**src/rtl/tx_arbiter.sv**
```systemverilog
// tx_arbiter: shares one UART TX framer between NUM_REQ algo engines.
// Each engine owns a one-deep timestamped slot; slots are granted round-robin, one frame at a time.
module tx_arbiter #(
    parameter int NUM_REQ     = 4,
    parameter int ACK_TIMEOUT = 64,
    parameter int TS_WIDTH    = 32
) (
    input  logic                  clk,
    input  logic                  reset,
    input  logic [NUM_REQ-1:0]    req_valid,
    input  logic [8*NUM_REQ-1:0]  req_addr,
    input  logic [8*NUM_REQ-1:0]  req_buysell,
    output logic [7:0]            tx_addr,
    output logic [7:0]            tx_buysell,
    output logic [TS_WIDTH-1:0]   tx_timestamp,
    output logic                  tx_dv,
    input  logic                  tx_busy,
    output logic [NUM_REQ-1:0]    pending,
    output logic [NUM_REQ-1:0]    overflow,
    output logic                  timeout,
    input  logic                  clear_flags,
    output logic [1:0]            dbg_state
);

    localparam int IDX_W = (NUM_REQ > 1) ? $clog2(NUM_REQ) : 1;
    localparam int CW    = IDX_W + 1;
    localparam int CNT_W = $clog2(ACK_TIMEOUT + 1);

    typedef enum logic [1:0] {
        IDLE      = 2'd0,
        SEND      = 2'd1,
        WAIT_DONE = 2'd2
    } state_t;

    state_t                state_q, state_d;
    logic [IDX_W-1:0]      rr_ptr_q, rr_ptr_d;
    logic [TS_WIDTH-1:0]   ts_cnt_q, ts_cnt_d;
    logic [CNT_W-1:0]      ack_cnt_q, ack_cnt_d;
    logic [7:0]            slot_addr_q [NUM_REQ];
    logic [7:0]            slot_addr_d [NUM_REQ];
    logic [7:0]            slot_bs_q   [NUM_REQ];
    logic [7:0]            slot_bs_d   [NUM_REQ];
    logic [TS_WIDTH-1:0]   slot_ts_q   [NUM_REQ];
    logic [TS_WIDTH-1:0]   slot_ts_d   [NUM_REQ];
    logic [NUM_REQ-1:0]    pending_q, pending_d;
    logic [NUM_REQ-1:0]    overflow_q, overflow_d;
    logic                  timeout_q, timeout_d;
    logic                  tx_dv_q, tx_dv_d;
    logic [7:0]            tx_addr_q, tx_addr_d;
    logic [7:0]            tx_buysell_q, tx_buysell_d;
    logic [TS_WIDTH-1:0]   tx_ts_q, tx_ts_d;

    logic [CW-1:0]         cand;
    logic                  grant_found;
    logic [IDX_W-1:0]      grant_idx;
    logic                  do_grant;
    logic [NUM_REQ-1:0]    grant_oh;
    logic [NUM_REQ-1:0]    drop_vec;
    logic                  timeout_set;

    // First pending slot strictly after rr_ptr, wrapping at NUM_REQ.
    always_comb begin
        grant_found = 1'b0;
        grant_idx   = '0;
        cand        = '0;
        for (int k = 1; k <= NUM_REQ; k++) begin
            cand = {1'b0, rr_ptr_q} + CW'(k);
            if (cand >= CW'(NUM_REQ)) begin
                cand = cand - CW'(NUM_REQ);
            end
            if (!grant_found && pending_q[cand[IDX_W-1:0]]) begin
                grant_found = 1'b1;
                grant_idx   = cand[IDX_W-1:0];
            end
        end
    end

    assign do_grant = (state_q == IDLE) && grant_found;
    assign grant_oh = do_grant ? (NUM_REQ'(1) << grant_idx) : '0;

    // A slot being granted this cycle may refill in the same cycle without overflowing.
    always_comb begin
        pending_d = pending_q;
        drop_vec  = '0;
        for (int i = 0; i < NUM_REQ; i++) begin
            slot_addr_d[i] = slot_addr_q[i];
            slot_bs_d[i]   = slot_bs_q[i];
            slot_ts_d[i]   = slot_ts_q[i];
            if (req_valid[i] && (!pending_q[i] || grant_oh[i])) begin
                slot_addr_d[i] = req_addr[8*i +: 8];
                slot_bs_d[i]   = req_buysell[8*i +: 8];
                slot_ts_d[i]   = ts_cnt_q;
                pending_d[i]   = 1'b1;
            end else begin
                if (grant_oh[i]) begin
                    pending_d[i] = 1'b0;
                end
                if (req_valid[i]) begin
                    drop_vec[i] = 1'b1;
                end
            end
        end
    end

    // Framer handshake: tx_dv is held with stable payload until tx_busy is seen high
    // (frame accepted) or ACK_TIMEOUT cycles pass; tx_busy low afterwards means frame done.
    always_comb begin
        state_d      = state_q;
        rr_ptr_d     = rr_ptr_q;
        ack_cnt_d    = ack_cnt_q;
        tx_dv_d      = tx_dv_q;
        tx_addr_d    = tx_addr_q;
        tx_buysell_d = tx_buysell_q;
        tx_ts_d      = tx_ts_q;
        timeout_set  = 1'b0;
        ts_cnt_d     = ts_cnt_q + TS_WIDTH'(1);
        case (state_q)
            IDLE: begin
                if (do_grant) begin
                    tx_addr_d    = slot_addr_q[grant_idx];
                    tx_buysell_d = slot_bs_q[grant_idx];
                    tx_ts_d      = slot_ts_q[grant_idx];
                    rr_ptr_d     = grant_idx;
                    tx_dv_d      = 1'b1;
                    ack_cnt_d    = '0;
                    state_d      = SEND;
                end
            end
            SEND: begin
                if (tx_busy) begin
                    tx_dv_d = 1'b0;
                    state_d = WAIT_DONE;
                end else if (ack_cnt_q == CNT_W'(ACK_TIMEOUT - 1)) begin
                    tx_dv_d     = 1'b0;
                    timeout_set = 1'b1;
                    state_d     = IDLE;
                end else begin
                    ack_cnt_d = ack_cnt_q + CNT_W'(1);
                end
            end
            WAIT_DONE: begin
                if (!tx_busy) begin
                    state_d = IDLE;
                end
            end
            default: begin
                tx_dv_d = 1'b0;
                state_d = IDLE;
            end
        endcase
        overflow_d = (clear_flags ? '0 : overflow_q) | drop_vec;
        timeout_d  = (clear_flags ? 1'b0 : timeout_q) | timeout_set;
    end

    always_ff @(posedge clk or posedge reset) begin
        if (reset) begin
            state_q      <= IDLE;
            rr_ptr_q     <= IDX_W'(NUM_REQ - 1);
            ts_cnt_q     <= '0;
            ack_cnt_q    <= '0;
            pending_q    <= '0;
            overflow_q   <= '0;
            timeout_q    <= 1'b0;
            tx_dv_q      <= 1'b0;
            tx_addr_q    <= '0;
            tx_buysell_q <= '0;
            tx_ts_q      <= '0;
            for (int i = 0; i < NUM_REQ; i++) begin
                slot_addr_q[i] <= '0;
                slot_bs_q[i]   <= '0;
                slot_ts_q[i]   <= '0;
            end
        end else begin
            state_q      <= state_d;
            rr_ptr_q     <= rr_ptr_d;
            ts_cnt_q     <= ts_cnt_d;
            ack_cnt_q    <= ack_cnt_d;
            pending_q    <= pending_d;
            overflow_q   <= overflow_d;
            timeout_q    <= timeout_d;
            tx_dv_q      <= tx_dv_d;
            tx_addr_q    <= tx_addr_d;
            tx_buysell_q <= tx_buysell_d;
            tx_ts_q      <= tx_ts_d;
            for (int i = 0; i < NUM_REQ; i++) begin
                slot_addr_q[i] <= slot_addr_d[i];
                slot_bs_q[i]   <= slot_bs_d[i];
                slot_ts_q[i]   <= slot_ts_d[i];
            end
        end
    end

    assign tx_addr      = tx_addr_q;
    assign tx_buysell   = tx_buysell_q;
    assign tx_timestamp = tx_ts_q;
    assign tx_dv        = tx_dv_q;
    assign pending      = pending_q;
    assign overflow     = overflow_q;
    assign timeout      = timeout_q;
    assign dbg_state    = state_q;

endmodule

```
**config.mk**
```make
export PLATFORM = ihp-sg13g2
export DESIGN_NAME = tx_arbiter
export DESIGN_NICKNAME = d
export VERILOG_FILES = /design/src/rtl/tx_arbiter.sv
export SDC_FILE = /design/constraint.sdc
export NUM_CORES = 1
export LEC_CHECK = 0
export BUFFER_PORTS_ARGS = -buffer_cell sg13g2_buf_4
export CAP_MARGIN = 0
export CORE_ASPECT_RATIO = 0.5
export CORE_MARGIN = 25
export CORE_UTILIZATION = 59
export CTS_CLUSTER_SIZE = 7
export DETAILED_ROUTE_END_ITERATION = 10
export GPL_ROUTABILITY_DRIVEN = 0
export MAX_ROUTING_LAYER = Metal4
export PLACE_DENSITY = 0.92
export SLEW_MARGIN = 20
export SYNTH_ARGS = -nofsm -noshare
export SYNTH_HDL_FRONTEND = slang
export SYNTH_SLANG_ARGS = --single-unit
```
**constraint.sdc**
```tcl
create_clock -name clk -period 16.3 [get_ports clk]
set_clock_uncertainty 0.05 [all_clocks]
set_input_delay 1.63 -clock clk [delete_from_list [all_inputs] [get_ports clk]]
set_output_delay 1.63 -clock clk [all_outputs]
set_load 0.02 [all_outputs]
```
==> impl_metrics.yaml, run 1 <==
yosys:
  synth_top_cells_by_count: "293 x dfrbpq_1, 193 x mux2_1, 68 x nand2_1"
  yosysTopAreaCellShare_pct: 61.7
  synth.cell_area_um2: 23300
  synth-warning-count: 1
  syn-num-nets: 1127
  yosysMostFrequentCell: "dfrbpq_1"
  synth.distinct_cells: 32
  syn_inst: 1055
  syn_avg_cell_area_um2: 22.0
  ys.flop_type: "dfrbpq_1"
  ys_ff_latch: 293
  synth_top_cell_by_area: "dfrbpq_1"
  synthTopCellsByArea: "dfrbpq_1 62%, mux2_1 15%, a221oi_1 2.9%, o21ai_1 2.4%, nand2_1 2.1%"
  seq_area_frac_synth_pct: 61.7
cts:
  clockBufferDepth: 3
  cts_setup_buffers: 0
  cts_resized: 0
  postCtsHoldBufs: 0
  cts_tree: "done"
  cts_root_buf: "buf_16"
  clk_transition_reported_paths_ns: 0.02
  cts_sinks: 293
  clock_latency_ns: 0.27
  h-tree-depth: 3
  numCtsBuffers: 51
sta:
  slew_viol_final: 0
  rsz0062_at_grt: "no"
  tightest_slew_ns: 0.563
  min_period_over_period_pct: 20.4
  drv_fanout: 0
  holdWs_ns: 0.248
  hold_violations: 0
  fmax_ghz: 0.300
  max_slew_margin_pct: 77.5
  setup_tns_ns: 0
  fin_crit_ns: 3.33
  setup_violations: 0
routing:
  drt_iter0_markers: 985
  routedWlPerCell_um: 43.3
  dr_wl_metal4_um: 4840
  antenna_left: 0
  wl_metal3_um: 20700
  drc: 0
  viasPerCell: 7.83
  firstDrtPassIters: 5
  totalWireLength_um: 54900
  drt-metal2-wl_um: 29300
  num_vias: 9923
floorplanning:
  num_rows: 36
  coreArea_um2: 38100
  die-height_um: 190
  io_pins: 132
  initial_core_util_pct: 61.1
  fp.dieW_um: 331
  dieArea_um2: 63000
  nWellTaps: 0
layout:
  multi_input_area_um2: 7600
  fin_nets: 1335
  drive_gt1_share_pct: 15.2
  seqCellArea_um2: 14400
  diodes: 0
  nFillCells: 1172
  layoutNonFillerInstCount: 1268
  fin_area_um2: 27700
  area_growth_pct: 19.1
min_path:
  min_to: "overflow[0]"
  min_path_type: "flop to flop"
  hold_start: "overflow[0]"
  hold_depth: 2
worst_setup_path:
  startpoint_type: "input pin"
  worstPathRequired_ns: 16.39
  crit_type: "input pin to flop"
  critPathArrivalTime_ns: 3.42
  end_kind: "flop"
  r2r_end: "slot_ts_q[75]"
  r2r_slack_ns: 13.45
  rr_worst_depth: 9
  cp_max_fo: 8
  rr_startpoint: "pending[1]"
global_route:
  grt_pass1_wl_um: 82900
  top_usage_layer: "Metal2"
  antenna_found_initial: 0
  grt_max_degree: 9
  grtUsageTotal_pct: 15.6
  grt_remaining_overflow: 0
  grt.metal4_usage_pct: 1.39
  grt_pass1_vias: 9993
  use_metal2_pct: 30.5
  grt_use_metal3_pct: 15.0
power_and_ir_drop:
  p_per_area_nw_per_um2: 104
  p_int_mw: 2.10
  sequentialPowerShare_pct: 46.3
  p_sw_share_pct: 27.2
  switching_power_mw: 0.784
  leakagePower_nw: 959
  pwr-share-clk_pct: 25.8
  combPwrFrac_pct: 27.8
  peakVddDrop_v: 0.00191
run:
  max_cap_violations: 0
place:
  portBuffers: 131
  dp_hpwl_um: 33200
  place_inst: 1210
  place_area_um2: 25100
outcome:
  status: "complete, no violations"
==> worst max path at each step <==
| stage | start | slack (ns) | end | depth (start not counted) |
|---|---|---|---|---|
| 3_5_place_dp | req_valid[1] | 12.93 | slot_ts_q[73] | 7 |
| 6_report | req_valid[1] | 12.97 | slot_ts_q[75] | 7 |
| 5_1_grt | req_valid[1] | 12.98 | slot_ts_q[73] | 7 |
| 3_3_place_gp | req_valid[1] | 13.01 | slot_ts_q[75] | 7 |
| 4_1_cts | req_valid[1] | 13.07 | slot_ts_q[73] | 7 |
| 2_1_floorplan | reset | 9.47 | ack_cnt_q[0] | 1 |
==> worst max-delay path, stage by stage <==
cell	delay, ns
buf_4	0.07
inv_1	0.08
o21ai_1	0.46
buf_1	0.34
buf_1	0.30
buf_1	0.30
mux2_1	0.23
==> cells in the final DEF (no fill, tap or decap) <==
cell,netlist,final
a21o_1,3,3
a21oi_1,51,51
a221oi_1,47,47
a22oi_1,3,3
and2_1,7,7
and3_1,2,2
and3_2,1,1
and4_1,4,4
buf_1,63,125
buf_16,0,57
buf_4,10,131
dfrbpq_1,293,293
inv_1,63,64
mux2_1,193,193
nand2_1,68,68
nand2_2,2,2
nand2b_1,54,54
nand3_1,18,18
nand3b_1,3,3
nand4_1,13,13
nor2_1,11,11
nor2b_1,6,6
nor3_1,8,8
nor3_2,1,1
nor4_1,1,1
nor4_2,1,1
o21ai_1,62,62
or2_1,2,2
or3_1,1,1
xnor2_1,24,24
xor2_1,12,12
==> flip-flops by register name, summed over array words and instances (netlist names) <==
| register | flops |
|---|---|
| ack_cnt_q | 7 |
| dbg_state | 2 |
| overflow | 4 |
| pending | 4 |
| rr_ptr_q | 2 |
| slot_addr_q | 32 |
| slot_bs_q | 32 |
| slot_ts_q | 128 |
| timeout | 1 |
| ts_cnt_q | 32 |
| tx_addr | 8 |
| tx_buysell | 8 |
| tx_dv | 1 |
| tx_timestamp | 32 |
==> power by group through the flow <==
stage	Clock (mW)	Sequential, mW	Combinational [mW]
global placement	0	1.32	0.713
CTS	0.740	1.33	0.789
finish	0.745	1.34	0.803
global route	0.765	1.35	0.856
floorplan	0	1.35	0.478
detailed placement	0	1.33	0.739
==> final cells by class <==
class                   instances  area share [%]
clock buffers                  57            9.34
repair buffers                256            10.1
flip-flops and latches        293            51.8
multi-input cells             598            27.4
inverters                      63            1.24
clock inverters                 1          0.0197
==> cells by family after synthesis <==
| kind of cell | share of synthesized area, % |
|---|---|
| buffers and inverters | 5.60 |
| flip-flops | 61.7 |
| AND/OR/NAND/NOR | 7.72 |
| XOR/XNOR | 2.25 |
| multiplexers | 15.1 |
| AO/OA/AOI/OAI | 7.65 |
==> per-layer routing <==
metal / part of all wire, % / up-vias
Metal1: - / 4283
Metal5: 0 / -
Metal2: 53 / 4958
Metal4: 8.8 / 0
Metal3: 38 / 682
==> metrics by stage <==
stage / power, mW / worst slack [ns] / utilization [%]
after detailed placement: 2.07 / 12.93 / 65.9
after floorplan: 1.83 / 9.47 / -
after global routing: 2.97 / 12.98 / 72.7
after CTS: 2.86 / 13.07 / 72.7
final: 2.88 / 12.97 / 72.7
after global placement: 2.04 / 13.01 / 65.9
No activity file was read; power rests on OpenSTA's default activity.
==> run 2, diff against run 1 <==
--- a/config.mk
+++ b/config.mk
@@ -9,12 +9,12 @@
 export CAP_MARGIN = 0
 export CORE_ASPECT_RATIO = 0.5
 export CORE_MARGIN = 25
-export CORE_UTILIZATION = 59
+export CORE_UTILIZATION = 53
 export CTS_CLUSTER_SIZE = 7
 export DETAILED_ROUTE_END_ITERATION = 10
 export GPL_ROUTABILITY_DRIVEN = 0
 export MAX_ROUTING_LAYER = Metal4
-export PLACE_DENSITY = 0.92
+export PLACE_DENSITY = 0.88
 export SLEW_MARGIN = 20
 export SYNTH_ARGS = -nofsm -noshare
 export SYNTH_HDL_FRONTEND = slang
==> constraint.sdc (replaced) <==
create_clock -name clk -period 3 [get_ports clk]
set_clock_uncertainty 0.05 [all_clocks]
set_input_delay 0.3 -clock clk [delete_from_list [all_inputs] [get_ports clk]]
set_output_delay 0.3 -clock clk [all_outputs]
set_load 0.02 [all_outputs]
==> run 2 against run 1 <==
  * Clock power rose to 5.4 times the previous value
  * Sequential share of layout area down 0.12 points
  * Count of clock-buffer cells in the layout did not move
  * First-iteration DRC count fell by 17%
  * Register-to-register slack got worse by 13 ns
  * Global-route usage is 1.8 points lower
  * Critical endpoint is now slot_ts_q[2]
  * Largest power group unchanged
==> impl_metrics.yaml, run 2 (synthesized netlist as in run 1, its figures left out) <==
sta:
  tightest_slew_ns: 0.468
  max_slew_margin_pct: 81.3
  hold_violations: 0
  fmax_ghz: 0.428
  min_period_over_period_pct: 77.9
  drv_fanout: 0
  setup_violations: 0
  rsz0062_at_grt: "no"
  setup_tns_ns: 0
  setup_ws_ns: 0.662
  fin_crit_ns: 2.34
  slew_viol_final: 0
floorplanning:
  num_rows: 38
  fp.dieW_um: 346
  coreArea_um2: 42500
  die-height_um: 198
  io_pins: 132
  nWellTaps: 0
  initial_core_util_pct: 54.7
  dieArea_um2: 68600
power_and_ir_drop:
  pwr-share-clk_pct: 25.9
  leakagePower_nw: 1210
  p_total_mw: 15.6
  combPwrFrac_pct: 27.7
  sequentialPowerShare_pct: 46.4
  switching_power_mw: 4.17
  p_int_mw: 11.4
  p_sw_share_pct: 26.7
  peakVddDrop_v: 0.0175
  p_per_area_nw_per_um2: 561
worst_setup_path:
  rr_worst_depth: 8
  startpoint_type: "flop"
  worstPathRequired_ns: 3.09
  cp_max_fo: 8
  crit_type: "flop to flop"
  rr_startpoint: "pending[1]"
  r2r_end: "slot_ts_q[2]"
  critPathArrivalTime_ns: 2.43
  r2r_slack_ns: 0.66
  end_kind: "flop"
min_path:
  hold_start: "tx_busy"
  hold_depth: 2
  min_path_type: "input pin to flop"
  min_to: "dbg_state[1]"
cts:
  clk_transition_reported_paths_ns: 0.02
  cts_root_buf: "buf_16"
  cts_tree: "done"
  cts_sinks: 293
  clock_latency_ns: 0.27
  cts_resized: 0
  numCtsBuffers: 51
  clockBufferDepth: 3
  cts_setup_buffers: 0
  postCtsHoldBufs: 0
  h-tree-depth: 3
routing:
  viasPerCell: 7.59
  drc: 0
  routedWlPerCell_um: 41.8
  totalWireLength_um: 53300
  num_vias: 9690
  drt_iter0_markers: 816
  firstDrtPassIters: 5
  antenna_left: 0
global_route:
  grt_max_degree: 9
  grt_remaining_overflow: 0
  grtUsageTotal_pct: 13.7
  antenna_found_initial: 0
  grt_pass1_vias: 9968
  grt_pass1_wl_um: 80500
layout:
  utilization_pct: 65.4
  nFillCells: 1603
  diodes: 0
  multi_input_area_um2: 7600
  seqCellArea_um2: 14400
  final_cell_mix: "293 x dfrbpq_1, 193 x mux2_1, 132 x buf_1"
  top_register: "slot_ts_q"
  area_growth_pct: 19.4
  fin_nets: 1343
  final_common_cell: "dfrbpq_1"
  drive_gt1_share_pct: 15.3
  fin_area_um2: 27800
  largest_reg_flops: 128
outcome:
  status: "complete, no violations"
place:
  place_area_um2: 25200
  post-place-ws_ns: 0.880
  dp_hpwl_um: 34100
  portBuffers: 131
run:
  max_cap_violations: 0
-- run 2: cell count changes in the layout (fill, tap and decap cells not counted), sizes merged --
cell  change
buf       +8
-- run 2: worst max path at each step --
stage / from / endpoint
finish: pending[1] / slot_ts_q[2]
global route: pending[1] / slot_ts_q[2]
CTS: pending[1] / slot_ts_q[2]
detailed placement: pending[1] / slot_ts_q[7]
global placement: pending[3] / slot_ts_q[3]
floorplan: reset / ack_cnt_q[0]
-- run 2: critical path, cell delays in order (launching register included) --
cell,delay (ns)
dfrbpq_1,0.28
nor4_2,0.11
nor3_2,0.23
nand4_1,0.28
o21ai_1,0.30
nand2_2,0.24
buf_1,0.26
buf_1,0.27
mux2_1,0.20
-- run 2: cell type report --
class                   instances  area share [%]
clock inverters                 1          0.0196
inverters                      63            1.25
flip-flops and latches        293            51.7
repair buffers                264            10.3
multi-input cells             598            27.4
clock buffers                  57            9.31
-- run 2: per-layer routing --
layer	track usage (%)	share of wire [%]	routed length [µm]	up-vias
Metal1	-	-	-	4312
Metal2	26.4	54	28700	4849
Metal3	13.7	39	21000	529
Metal4	1.10	6.9	3650	0
Metal5	-	0	0	-
-- run 2: power by group through the flow --
stage	Clock, mW	Combinational [mW]	Sequential, mW
floorplan	0	2.60	7.27
global placement	0	3.90	7.18
detailed placement	0	4.02	7.23
CTS	4.01	4.26	7.23
global route	4.15	4.61	7.29
finish	4.03	4.31	7.24
-- run 2: metrics by stage --
step / hold WS (ns) / cells
floorplan: 0.215 / 1055
global placement: 0.225 / 1218
detailed placement: 0.235 / 1218
CTS: 0.118 / 1276
global route: 0.115 / 1276
finish: 0.147 / 1276
